<file path="src/rtl/hazard_stall_controller.sv">
`default_nettype none
// ============================================================================
// Module   : hazard_stall_controller
// Purpose  : Load-use, multi-cycle mul/div and branch-flush sequencing for the
//            5-stage core; drives PC / IF-ID / ID-EX enables and bubbles.
// Option   : STALL_STATS_EN adds the STALL_CYCLES stall-cycle counter port.
// Revision : 1.0  initial release
// ============================================================================
module hazard_stall_controller #(
  parameter int MUL_CYCLES = 2,
  parameter int DIV_CYCLES = 8
) (
  input  logic        CLK,
  input  logic        RESET,
  input  logic [4:0]  ID_ADDR1,
  input  logic [4:0]  ID_ADDR2,
  input  logic        ID_USES_RS1,
  input  logic        ID_USES_RS2,
  input  logic [4:0]  EX_DEST_ADDR,
  input  logic        EX_MEM_READ,
  input  logic        EX_MULDIV,
  input  logic        EX_DIV,
  input  logic        BRANCH_FLUSH,
  output logic        PC_STALL,
  output logic        IF_ID_STALL,
  output logic        ID_EX_STALL,
  output logic        IF_ID_FLUSH,
  output logic        ID_EX_BUBBLE,
  output logic        EX_MEM_BUBBLE,
  output logic        MULDIV_START,
  output logic        MULDIV_BUSY
`ifdef STALL_STATS_EN
  ,
  output logic [31:0] STALL_CYCLES
`endif
);

  typedef enum logic [0:0] {
    IDLE = 1'b0,
    BUSY = 1'b1
  } state_t;

  localparam logic [5:0] MUL_N = 6'(MUL_CYCLES);
  localparam logic [5:0] DIV_N = 6'(DIV_CYCLES);

  state_t     state_q, state_d;
  logic [5:0] cnt_q, cnt_d;
  logic [5:0] lat_n;
  logic       load_use;

  logic pc_stall, if_id_stall, id_ex_stall, if_id_flush;
  logic id_ex_bubble, ex_mem_bubble, muldiv_start, muldiv_busy;

  always_comb begin
    lat_n    = EX_DIV ? DIV_N : MUL_N;
    load_use = EX_MEM_READ && (EX_DEST_ADDR != 5'd0) &&
               ((ID_USES_RS1 && (ID_ADDR1 == EX_DEST_ADDR)) ||
                (ID_USES_RS2 && (ID_ADDR2 == EX_DEST_ADDR)));
  end

  always_comb begin
    state_d       = state_q;
    cnt_d         = cnt_q;
    pc_stall      = 1'b0;
    if_id_stall   = 1'b0;
    id_ex_stall   = 1'b0;
    if_id_flush   = 1'b0;
    id_ex_bubble  = 1'b0;
    ex_mem_bubble = 1'b0;
    muldiv_start  = 1'b0;
    muldiv_busy   = 1'b0;

    unique case (state_q)
      IDLE: begin
        if (BRANCH_FLUSH) begin
          if_id_flush  = 1'b1;
          id_ex_bubble = 1'b1;
        end else if (EX_MULDIV) begin
          muldiv_start = 1'b1;
          // The start cycle is the first of N EX cycles, so BUSY runs N-1 more.
          if (lat_n != 6'd1) begin
            pc_stall      = 1'b1;
            if_id_stall   = 1'b1;
            id_ex_stall   = 1'b1;
            ex_mem_bubble = 1'b1;
            state_d       = BUSY;
            cnt_d         = lat_n - 6'd2;
          end
        end else if (load_use) begin
          pc_stall     = 1'b1;
          if_id_stall  = 1'b1;
          id_ex_bubble = 1'b1;
        end
      end
      BUSY: begin
        muldiv_busy = 1'b1;
        if (cnt_q != 6'd0) begin
          pc_stall      = 1'b1;
          if_id_stall   = 1'b1;
          id_ex_stall   = 1'b1;
          ex_mem_bubble = 1'b1;
          cnt_d         = cnt_q - 6'd1;
        end else begin
          state_d = IDLE;
        end
      end
      default: begin
        state_d = IDLE;
        cnt_d   = 6'd0;
      end
    endcase
  end

  always_ff @(posedge CLK or negedge RESET) begin
    if (!RESET) begin
      state_q <= IDLE;
      cnt_q   <= 6'd0;
    end else begin
      state_q <= state_d;
      cnt_q   <= cnt_d;
    end
  end

  // Outputs are combinational, so gate them with reset to force zero immediately.
  assign PC_STALL      = RESET & pc_stall;
  assign IF_ID_STALL   = RESET & if_id_stall;
  assign ID_EX_STALL   = RESET & id_ex_stall;
  assign IF_ID_FLUSH   = RESET & if_id_flush;
  assign ID_EX_BUBBLE  = RESET & id_ex_bubble;
  assign EX_MEM_BUBBLE = RESET & ex_mem_bubble;
  assign MULDIV_START  = RESET & muldiv_start;
  assign MULDIV_BUSY   = RESET & muldiv_busy;

`ifdef STALL_STATS_EN
  logic [31:0] stall_cycles_q, stall_cycles_d;

  always_comb begin
    stall_cycles_d = stall_cycles_q + {31'd0, PC_STALL};
  end

  always_ff @(posedge CLK or negedge RESET) begin
    if (!RESET) begin
      stall_cycles_q <= 32'd0;
    end else begin
      stall_cycles_q <= stall_cycles_d;
    end
  end

  assign STALL_CYCLES = stall_cycles_q;
`endif

endmodule
`default_nettype wire

</file>
<file path="config.mk">
export PLATFORM = asap7
export DESIGN_NAME = hazard_stall_controller
export DESIGN_NICKNAME = d
export VERILOG_FILES = /design/src/rtl/hazard_stall_controller.sv
export SDC_FILE = /design/constraint.sdc
export NUM_CORES = 1
export LEC_CHECK = 0
export BUFFER_PORTS_ARGS = -buffer_cell BUFx4_ASAP7_75t_R
export CAP_MARGIN = 20
export CORE_MARGIN = 1
export CORE_UTILIZATION = 51
export CORNER = BC
export DETAILED_ROUTE_END_ITERATION = 10
export PLACE_DENSITY_LB_ADDON = 0.25
export RECOVER_POWER = 100
export SLEW_MARGIN = 15
export SYNTH_ARGS = -nofsm -noshare
export SYNTH_HDL_FRONTEND = slang
export SYNTH_SLANG_ARGS = --single-unit
export TNS_END_PERCENT = 100
</file>
<file path="constraint.sdc">
# times in ps, capacitances in fF
create_clock -name CLK -period 296 [get_ports CLK]
set_input_delay 59.2 -clock CLK [delete_from_list [all_inputs] [get_ports CLK]]
set_output_delay 59.2 -clock CLK [all_outputs]
set_load 2 [all_outputs]
</file>
## Yosys cells after proc, flatten, opt, wreduce, memory -nomap -nowiden

Index checks and enable logic that the tools add are counted.

- Bits of input ports: 23
- Bits in registers: 7
- Word-level logic and storage cells: 50

- Reductions and logical operators: 8
- Equal/unequal tests: 7
- Add/sub/neg operators: 2
- Bitwise logic cells: 7
- Mux-type cells: 24

Operators by type and width:

| operator | number |
|---|---|
| 6-bit two-way mux | 4 |
| 1-bit two-way mux | 16 |
| 6-bit one-hot mux with 2 select lines | 1 |
| 5-bit == test | 2 |
| 1-bit bitwise AND | 6 |
| 2-bit inequality test, second input constant | 3 |
| 6-bit nonzero test | 1 |
| 6-bit by 1-bit subtractor with 6-bit output, second input constant | 1 |
| 5-bit nonzero test | 1 |
| 4-bit by 2-bit subtractor with 5-bit output, second input constant | 1 |
| 1-bit logical AND | 4 |
| 4-bit two-way mux | 1 |
| 4-bit by 1-bit inequality test with 1-bit output, second input constant | 1 |
| 1-bit one-hot mux with 2 select lines | 2 |
| 4-bit AND reduction | 1 |
| 2-bit by 1-bit inequality test with 1-bit output, second input constant | 1 |
| 1-bit logical OR | 1 |
| 1-bit NOT | 1 |

## Logic depth before layout (Yosys ltp)

Gate-level depths: netlist of run 1.

- Depth in word-level cells: 9
- Mapped depth: 7
- Gate-level depth less buffers: 4

## Worst setup path before layout of run 1

OpenSTA, ideal clock, no wires.

- Path kind: register to output
- Start point: register cnt_q[0]
- End point: output port PC_STALL
- Path buffers: 3
- Cell stages (with the launch flop): 8
- Path slack: 60.1 ps
- Required time: 236.8 ps
- Arrival: 176.7 ps
- Path through: DFFASRHQNx1 -> BUFx6f -> AND5x2 -> AOI21x1 -> AO21x1 -> BUFx6f -> AO32x1 -> BUFx2

- Cells in the longest elaborated chain, start to end: 4

RTL lines:

| item | RTL line | source |
|---|---|---|
| from (decl) | 47 | `logic [5:0] cnt_q, cnt_d;` |
| from (signal assigned) | 120 | `cnt_q <= cnt_d;` |
| 6-bit nonzero test | 97 | `if (cnt_q != 6'd0) begin` |
| 1-bit two-way mux | -- |  |
| 1-bit one-hot mux with 2 select lines | -- |  |
| 1-bit bitwise AND | -- |  |
| to (decl) | 24 | `output logic PC_STALL,` |

Every way passes these cells.

## Worst setup path after layout of run 1

- Start point: register cnt_q[0]
- End point: output port PC_STALL

- Cells in the longest elaborated chain, start to end: 4

RTL lines:

| item | RTL line | source |
|---|---|---|
| 6-bit nonzero test | 97 |  |
| 1-bit two-way mux | 97 |  |
| 1-bit one-hot mux with 2 select lines | 73 | `unique case (state_q)` |
| 1-bit bitwise AND | 125 | `assign PC_STALL = RESET & pc_stall;` |

Every way passes these cells.

==> results of run 1 <==
-- registers in the layout, summed over array words and instances (netlist names) --
register,count
cnt_q,6
state_q,1
-- final timing paths --
path / from / to
worst max-delay path: cnt_q[0]$_DFFE_PN0P_ / PC_STALL
worst min-delay path: RESET / cnt_q[3]$_DFFE_PN0P_
worst max register to register: cnt_q[0]$_DFFE_PN0P_ / cnt_q[1]$_DFFE_PN0P_
worst min register to register: cnt_q[5]$_DFFE_PN0P_ / cnt_q[5]$_DFFE_PN0P_
max in group asynchronous: RESET / cnt_q[1]$_DFFE_PN0P_
min in group CLK: cnt_q[5]$_DFFE_PN0P_ / cnt_q[5]$_DFFE_PN0P_
-- metrics by stage --
step,std cells,power (mW),util (%)
after floorplan,74,0.226,-
after detailed placement,130,0.250,76.1
final,134,0.274,76.5
after CTS,134,0.281,77.8
after global routing,134,0.286,76.5
after global placement,130,0.248,76.1
-- worst max-delay path: cells and delay by family, from the launching register on --
kind / cells / cell delay, ps
and+or+nand+nor: 1 / 39
DFF: 1 / 57
AOI/OAI and AO/OA: 3 / 77
buffers and inverters: 1 / 20
-- logic make-up (layout without fill, tap and decap cells) --
| kind of cell | after synthesis | count (layout) | share of synthesized area (%) |
|---|---|---|---|
| buf+inv | 11 | 41 | 8.54 |
| other cells | 1 | 7 | 0.475 |
| simple gates | 20 | 20 | 21.8 |
| xor+xnor | 11 | 11 | 19.1 |
| compound gates | 18 | 18 | 21.2 |
| flops | 7 | 7 | 28.8 |
-- power groups by stage --
stage | registers [mW] | clock network (mW) | logic [mW]
after detailed placement | 0.0768 | 0 | 0.173
after global routing | 0.0754 | 0.0322 | 0.178
after CTS | 0.0762 | 0.0307 | 0.174
after global placement | 0.0765 | 0 | 0.172
after floorplan | 0.0684 | 0 | 0.157
final | 0.0741 | 0.0304 | 0.170
-- cell usage in the layout, fill, tap and decap left out, types with 3 or more instances in the layout --
cell / n
BUFx4: 29
XNOR2x2: 10
AND2x2: 7
DFFASRHQNx1: 7
TIEHIx1: 7
INVx1: 6
AO21x1: 6
BUFx2: 6
AND3x1: 4
OAI21x1: 4
AND4x1: 3
-- layout make-up --
class                      instances  area (um2)  area share (%)
timing repair buffer              31        3.11            23.8
clock buffer                       4       0.292            2.23
tie                                7       0.306            2.35
multi-input combinational         49        5.55            42.6
inverter                           6       0.262            2.01
tap                               30       0.875            6.70
sequential                         7        2.65            20.3
-- metal layers --
metal | up-vias | global-route usage (%) | routed length [um]
M6 | 0 | 0 | 0
M4 | 21 | 5.45 | 26
M5 | 0 | 4.16 | 16
M3 | 56 | 12.6 | 84
M2 | 391 | 12.4 | 57
M1 | 297 | - | -
M7 | - | 0 | 0
==> flow_summary_export.csv, run 1 <==
group,metric,value,unit
clock_tree,clkLatencyLatePin,27,ps
clock_tree,cts_num_sinks,7,
critical_path,path_class,"register to primary output",
outcome,status,"finished, final reports clean",
routing,postRouteAntennaNets,0,
placement,place.gp.congestion,0.501,
sta,slew_headroom,86.0,%
flow_run,maxCapViolations,0,
yosys,ys_seq_area_share,28.8,%
sta,worst_slack,14.3,ps
routing,vias_per_cell,5.71,
yosys,synthTopCellsByArea,"DFFASRHQNx1 (29%), XNOR2x2 (17%), AND2x2 (6.6%)",
routing,dr.pass1.iters,2,
clock_tree,clock_path_buffers,2,
yosys,synth.top_cell.area_share,28.8,%
yosys,synth.avg_cell_area,0.136,um2
sta,rsz0062_at_grt,"no",
power_and_ir_drop,comb_power_share,61.9,%
grt,grt.total_usage,6.94,%
yosys,synth_flop_cell,"DFFASRHQNx1",
floorplanning,ioPinCount,31,
critical_path,setup.worst_path.start_class,"register",
floorplanning,rows,15,
critical_path,worst_ep_required_time,237,ps
sta,fin_crit_sh,95.2,%
layout,num_antenna_cells,0,
sta,layout_min_cycle_time,282,ps
clock_tree,cts_resized,0,
routing,drt_iter0_drc,8,
clock_tree,holdBufCountCts,0,
routing,drc_errors,0,
grt,grt_start_max_net_pins,15,
yosys,netlist_area,9.22,um2
min_path,hold_path_class,"input port to asynchronous set/reset pin",
clock_tree,cts_buffers,3,
critical_path,worstPathMaxFanout,7,
layout,final_nets,128,
yosys,async_reset_ff_share,100,%
clock_tree,cts-htree-levels,1,
critical_path,crit_arrival,222,ps
yosys,synth-seq-cells,7,
sta,hold_slack,33.1,ps
placement,post-place-ws,47.8,ps
sta,hold_viol,0,
clock_tree,cts_setup_buffers,0,
floorplanning,coreArea,17.1,um2
yosys,yosysUniqueCellTypes,24,
critical_path,crit_path_top_delay_cell,"DFFASRHQNx1",
floorplanning,die_h,6.25,um
power_and_ir_drop,p_int,0.166,mW
power_and_ir_drop,power_frac_seq,27.0,%
floorplanning,start_util,54.0,%
sta,setup_viol,0,
yosys,yosysWarnings,1,
power_and_ir_drop,ir_drop,0.00705,V
floorplanning,die_area,39.1,um2
power_and_ir_drop,p_sw,0.108,mW
yosys,synth_top_area_cell,"DFFASRHQNx1",
critical_path,cp-end-kind,"primary output",
clock_tree,cts-root-buf,"BUFx2",
layout,drive_gt1_share,53.8,%
yosys,synthCells,68,
critical_path,path_cells,"AND5x1, AOI21x1, AO21x1, AO32x1, BUFx4",
layout,area_growth,41.6,%
sta,finalSetupTns,0,ps
critical_path,cp_slowest_stage_delay,57,ps
placement,port_buffers,30,
power_and_ir_drop,power.leakage,7.53,nW
critical_path,rr_worst_depth,4,
floorplanning,die_w,6.25,um
sta,slew_viol_final,0,
critical_path,r2r_slack,123,ps
layout,num-fill-cells,102,
sta,finClkSkew,1.28,ps
placement,hpwlAfterDp,167,um
sta,timing.fmax,3550,MHz
power_and_ir_drop,cellPowerDensity,21000,nW/um2
power_and_ir_drop,switching_share,39.5,%
routing,wl_per_cell,1.38,um
power_and_ir_drop,clockPowerShare,11.1,%
sta,worst_pin_slew,44.8,ps
yosys,synthTopCellsByCount,"XNOR2x2 (10), AND2x2 (7), DFFASRHQNx1 (7), AO21x1 (6), INVx1 (6)",
grt,grt_pass1_wl,318,um
placement,placed_cell_area,13.0,um2
yosys,yosysMostFrequentCell,"XNOR2x2",
grt,grt_overflow,0,
clock_tree,clk_pin_slew,10,ps
layout,stdcell_area,13.0,um2
grt,grt_pass1_vias,751,
routing,vias,765,
clock_tree,cts_tree,"done",
routing,totalWireLength,185,um
(Power assumes the default switching activity.)
==> run 2, diff against run 1 <==
--- a/config.mk
+++ b/config.mk
@@ -8,8 +8,9 @@
 export BUFFER_PORTS_ARGS = -buffer_cell BUFx4_ASAP7_75t_R
 export CAP_MARGIN = 20
 export CORE_MARGIN = 1
-export CORE_UTILIZATION = 51
+export CORE_UTILIZATION = 53
 export CORNER = BC
+export CTS_BUF_LIST = BUFx8_ASAP7_75t_R
 export DETAILED_ROUTE_END_ITERATION = 10
 export PLACE_DENSITY_LB_ADDON = 0.25
 export RECOVER_POWER = 100
==> flow_summary_export.csv, run 2 (synthesized netlist as in run 1, its figures left out) <==
group,metric,value,unit
critical_path,crit_path_top_delay_cell,"DFFASRHQNx1",
critical_path,cp_slowest_stage_delay,59,ps
routing,drc_errors,0,
critical_path,crit_buf_inv,1,
routing,vias_per_cell,5.78,
placement,hpwlAfterDp,164,um
layout,stdcell_area,13.5,um2
floorplanning,start_util,55.4,%
flow_run,maxCapViolations,0,
routing,totalWireLength,196,um
layout,area_growth,46.7,%
sta,rsz0062_at_grt,"no",
sta,layout_min_cycle_time,286,ps
placement,placed_cell_area,13.0,um2
clock_tree,cts_buffers,3,
layout,num_antenna_cells,0,
floorplanning,die_area,38.1,um2
routing,vias,774,
power_and_ir_drop,switching_share,37.3,%
routing,drt_iter0_drc,13,
critical_path,cp-end-kind,"primary output",
critical_path,critPathTopFamily,"compound AO/OA/AOI/OAI gates",
sta,finalSetupTns,0,ps
clock_tree,cts-htree-levels,1,
critical_path,path_class,"register to primary output",
power_and_ir_drop,clockPowerShare,20.5,%
grt,grt_pass1_wl,326,um
sta,fin_crit_sh,96.7,%
critical_path,setup.worst_path.start_class,"register",
clock_tree,clk_pin_slew,8,ps
layout,final_cell_mix,"BUFx4 (29), XNOR2x2 (10), AND2x2 (7), DFFASRHQNx1 (7), TIEHIx1 (7)",
clock_tree,holdBufCountCts,0,
floorplanning,die_h,6.17,um
floorplanning,coreArea,16.6,um2
layout,fin_cells,134,
sta,worst_pin_slew,48.7,ps
power_and_ir_drop,cellPowerDensity,23200,nW/um2
clock_tree,cts_setup_buffers,0,
clock_tree,cts-root-buf,"BUFx8",
layout,largestRegisters,"cnt_q: 6 flops, state_q: 1 flops",
layout,layout_commonest_cell,"BUFx4",
clock_tree,clock_path_buffers,2,
layout,fin_util,81.3,%
floorplanning,rows,15,
layout,final_nets,128,
outcome,status,"finished, final reports clean",
sta,slew_viol_final,0,
routing,dr.pass1.iters,2,
min_path,hold_path_class,"input port to asynchronous set/reset pin",
power_and_ir_drop,p_sw,0.117,mW
sta,slew_headroom,84.8,%
placement,dp.cells,130,
clock_tree,clkLatencyLatePin,32,ps
critical_path,worstPathMaxFanout,7,
critical_path,crit_arrival,227,ps
routing,postRouteAntennaNets,0,
critical_path,worst_ep_required_time,237,ps
grt,grt.total_usage,7.31,%
sta,finClkSkew,0.994,ps
layout,largest_reg_flops,6,
power_and_ir_drop,power.leakage,7.90,nW
sta,hold_viol,0,
floorplanning,die_w,6.17,um
critical_path,path_cells,"AND5x2, AOI21x1, AO21x1, AO32x1, BUFx4",
grt,grt_overflow,0,
layout,drive_gt1_share,54.8,%
power_and_ir_drop,p_int,0.197,mW
sta,setup_viol,0,
sta,timing.fmax,3500,MHz
clock_tree,cts_resized,0,
grt,grt_start_max_net_pins,15,
clock_tree,cts_num_sinks,7,
layout,largest_register,"cnt_q",
placement,place.gp.congestion,0.504,
power_and_ir_drop,ir_drop,0.00701,V
grt,grt_pass1_vias,780,
floorplanning,ioPinCount,31,
clock_tree,cts_tree,"done",
power_and_ir_drop,comb_power_share,56.4,%
power_and_ir_drop,power_frac_seq,23.1,%
sta,hold_slack,28.7,ps
routing,wl_per_cell,1.46,um
placement,port_buffers,30,
[run 2: per-stage QoR]
step	setup slack (ps)	total power, mW
5_1_grt	5.90	0.323
6_report	9.89	0.314
3_5_place_dp	47.6	0.250
4_1_cts	12.2	0.315
2_1_floorplan	60.1	0.226
3_3_place_gp	50.2	0.247
[run 2: power by group through the flow]
stage / Sequential, mW / Clock (mW) / Combinational, mW
finish: 0.0725 / 0.0643 / 0.177
floorplan: 0.0684 / 0 / 0.157
detailed placement: 0.0730 / 0 / 0.177
global placement: 0.0725 / 0 / 0.175
global route: 0.0736 / 0.0656 / 0.184
CTS: 0.0725 / 0.0643 / 0.179
[run 2: routing by layer]
layer	wire (um)	GRT usage, %
M7	0	0
M2	55	13.2
M5	18	5.04
M3	93	13.5
M6	0	0
M4	28	4.68
[run 2: cell type report]
type | count | area, um2
Fill cell | 79 | 3.11
Multi-Input combinational cell | 49 | 5.73
Inverter | 6 | 0.262
Clock buffer | 3 | 0.525
Clock inverter | 1 | 0.0583
Timing Repair Buffer | 31 | 3.11
Tap cell | 30 | 0.875
Sequential cell | 7 | 2.65
Tie cell | 7 | 0.306
[run 2: final timing paths]
path,start,endpoint,slack (ps),cells after the start
worst min register to register,cnt_q[5]$_DFFE_PN0P_,cnt_q[5]$_DFFE_PN0P_,43,1
worst max-delay path,cnt_q[0]$_DFFE_PN0P_,IF_ID_STALL,10,5
worst max register to register,cnt_q[0]$_DFFE_PN0P_,cnt_q[1]$_DFFE_PN0P_,123,4
max in group asynchronous,RESET,cnt_q[2]$_DFFE_PN0P_,257,1
worst min-delay path,RESET,cnt_q[5]$_DFFE_PN0P_,29,1
min in group CLK,cnt_q[5]$_DFFE_PN0P_,cnt_q[5]$_DFFE_PN0P_,43,1
==> run 3, diff against run 2 <==
--- a/config.mk
+++ b/config.mk
@@ -8,7 +8,7 @@
 export BUFFER_PORTS_ARGS = -buffer_cell BUFx4_ASAP7_75t_R
 export CAP_MARGIN = 20
 export CORE_MARGIN = 1
-export CORE_UTILIZATION = 53
+export CORE_UTILIZATION = 45
 export CORNER = BC
 export CTS_BUF_LIST = BUFx8_ASAP7_75t_R
 export DETAILED_ROUTE_END_ITERATION = 10
==> constraint.sdc (replaced) <==
# times in ps, capacitances in fF
create_clock -name CLK -period 235 [get_ports CLK]
set_input_delay 47 -clock CLK [delete_from_list [all_inputs] [get_ports CLK]]
set_output_delay 47 -clock CLK [all_outputs]
set_load 2 [all_outputs]
==> flow_summary_export.csv, run 3 (synthesized netlist as in run 1, its figures left out) <==
group,metric,value,unit
floorplanning,die_w,6.53,um
routing,totalWireLength,200,um
layout,area_growth,56.3,%
sta,fin_crit_sh,100,%
critical_path,setup.worst_path.start_class,"register",
sta,setup_viol,2,
sta,layout_min_cycle_time,235,ps
sta,timing.fmax,4250,MHz
critical_path,worst_ep_required_time,188,ps
power_and_ir_drop,cellPowerDensity,31200,nW/um2
layout,num_antenna_cells,0,
sta,rsz0062_at_grt,"yes",
flow_run,maxCapViolations,0,
power_and_ir_drop,power.total,0.449,mW
routing,dr.pass1.iters,2,
floorplanning,die_area,42.6,um2
critical_path,r2r_slack,60,ps
sta,slew_headroom,90.6,%
power_and_ir_drop,ir_drop,0.0130,V
grt,grt.total_usage,6.66,%
clock_tree,clk_pin_slew,8,ps
sta,hold_viol,0,
routing,vias_per_cell,5.48,
critical_path,path_class,"register to primary output",
clock_tree,clock_path_buffers,2,
layout,largest_reg_flops,6,
critical_path,crit_arrival,188,ps
critical_path,cp-end-kind,"primary output",
clock_tree,cts-root-buf,"BUFx8",
routing,wl_per_cell,1.38,um
layout,largest_register,"cnt_q",
clock_tree,cts_num_sinks,7,
clock_tree,cts_tree,"done",
clock_tree,cts_buffers,3,
floorplanning,ioPinCount,31,
floorplanning,die_h,6.53,um
sta,worst_slack,-0.232,ps
layout,largestRegisters,"cnt_q: 6 flops, state_q: 1 flops",
critical_path,rr_worst_depth,7,
layout,layout_commonest_cell,"BUFx4",
critical_path,regToRegEndpoint,"cnt_q[1]$_DFFE_PN0P_",
routing,wl_m2,68,um
routing,drc_errors,0,
sta,slew_viol_final,0,
placement,place.gp.congestion,0.493,
layout,num-fill-cells,106,
layout,multi_input_area,5.74,um2
grt,grt_pass1_wl,348,um
placement,hpwlAfterDp,165,um
clock_tree,clkLatencyLatePin,32,ps
outcome,violations,"setup timing",
grt,grt_start_max_net_pins,15,
clock_tree,cts-htree-levels,1,
routing,drt_iter0_drc,1,
critical_path,worstPathMaxFanout,4,
layout,final_nets,137,
min_path,hold_path_class,"input port to asynchronous set/reset pin",
routing,wl_m3,85,um
floorplanning,coreArea,19.4,um2
grt,grt_pass1_vias,848,
routing,postRouteAntennaNets,0,
outcome,status,"complete, but fails checks",
grt,grt_overflow,0,
layout,final_cell_mix,"BUFx4 (30), XNOR2x2 (10), BUFx3 (10)",
floorplanning,rows,16,
layout,seq_area,2.65,um2
layout,stdcell_area,14.4,um2
routing,m4_length,29,um
routing,vias,794,
sta,finClkSkew,0.760,ps
sta,worst_pin_slew,30.1,ps
critical_path,r2r_start,"cnt_q[1]$_DFFE_PN0P_",
placement,placed_cell_area,13.3,um2
floorplanning,start_util,47.6,%
placement,port_buffers,30,
layout,drive_gt1_share,58.4,%
power_and_ir_drop,power.leakage,8.59,nW
clock_tree,holdBufCountCts,0,
run 3: cell count changes in the layout (fill, tap and decap cells not counted), sizes merged:
| cell | change |
|---|---|
| BUF | +9 |
run 3: worst max-delay path by stage:
stage                                    start          end  slack, ps  cells after the start
after CTS                 cnt_q[3]$_DFFE_PN0P_  IF_ID_STALL          1                      5
final                     cnt_q[1]$_DFFE_PN0P_  IF_ID_STALL       -0.2                      5
after detailed placement  cnt_q[2]$_DFFE_PN0P_  IF_ID_STALL         18                      5
after floorplan           cnt_q[0]$_DFFE_PN0P_     PC_STALL         11                      7
after global placement         EX_DEST_ADDR[1]     PC_STALL         18                      6
after global routing      cnt_q[1]$_DFFE_PN0P_  IF_ID_STALL         -3                      5
run 3: power breakdown:
group          leakage, nW  internal [mW]  switching, mW
Clock                0.473         0.0584         0.0203
Combinational         7.34          0.166          0.122
Sequential           0.782         0.0685         0.0136
Total                 8.59          0.293          0.156
run 3: per-stage QoR:
stage / util [%] / worst slack (ps) / hold WS [ps] / instances / setup TNS (ps)
floorplan: - / 11.3 / 30.1 / 74 / 0
global placement: 68.7 / 17.7 / 42.3 / 135 / 0
detailed placement: 68.7 / 18.0 / 42.6 / 135 / 0
CTS: 73.5 / 1.40 / 17.7 / 143 / 0
global route: 74.4 / -3.39 / 17.1 / 145 / -6.75
finish: 74.4 / -0.232 / 16.5 / 145 / -0.411
run 3: layout make-up:
type / instances / share of cell area (%)
inverter: 6 / 1.82
multi-input combinational: 49 / 39.9
timing repair buffer: 40 / 27.3
tap: 32 / 6.48
tie: 7 / 2.13
clock inverter: 1 / 0.304
clock buffer: 3 / 3.64
sequential: 7 / 18.4
run 3: layer usage:
| metal | global-route usage (%) | part of all wire, % | up-vias |
|---|---|---|---|
| M4 | 4.40 | 14 | 15 |
| M6 | 0 | 0 | 0 |
| M1 | - | - | 315 |
| M5 | 4.71 | 8.5 | 0 |
| M7 | 0 | 0 | - |
| M3 | 11.7 | 43 | 56 |
| M2 | 12.4 | 34 | 408 |
run 3: critical path, stage by stage, from the launching register on:
cell	delay, ps
DFFASRHQNx1	44
AND5x2	33
AOI21x1	10
AO21x2	23
AO32x1	25
BUFx4	20
run 3: timing repair:
item	4_1_cts	5_1_grt
setup buffers	4	2
setup endpoints to repair	4	2
pin swaps	0	2
cloned	0	0
gates resized for setup	1	0
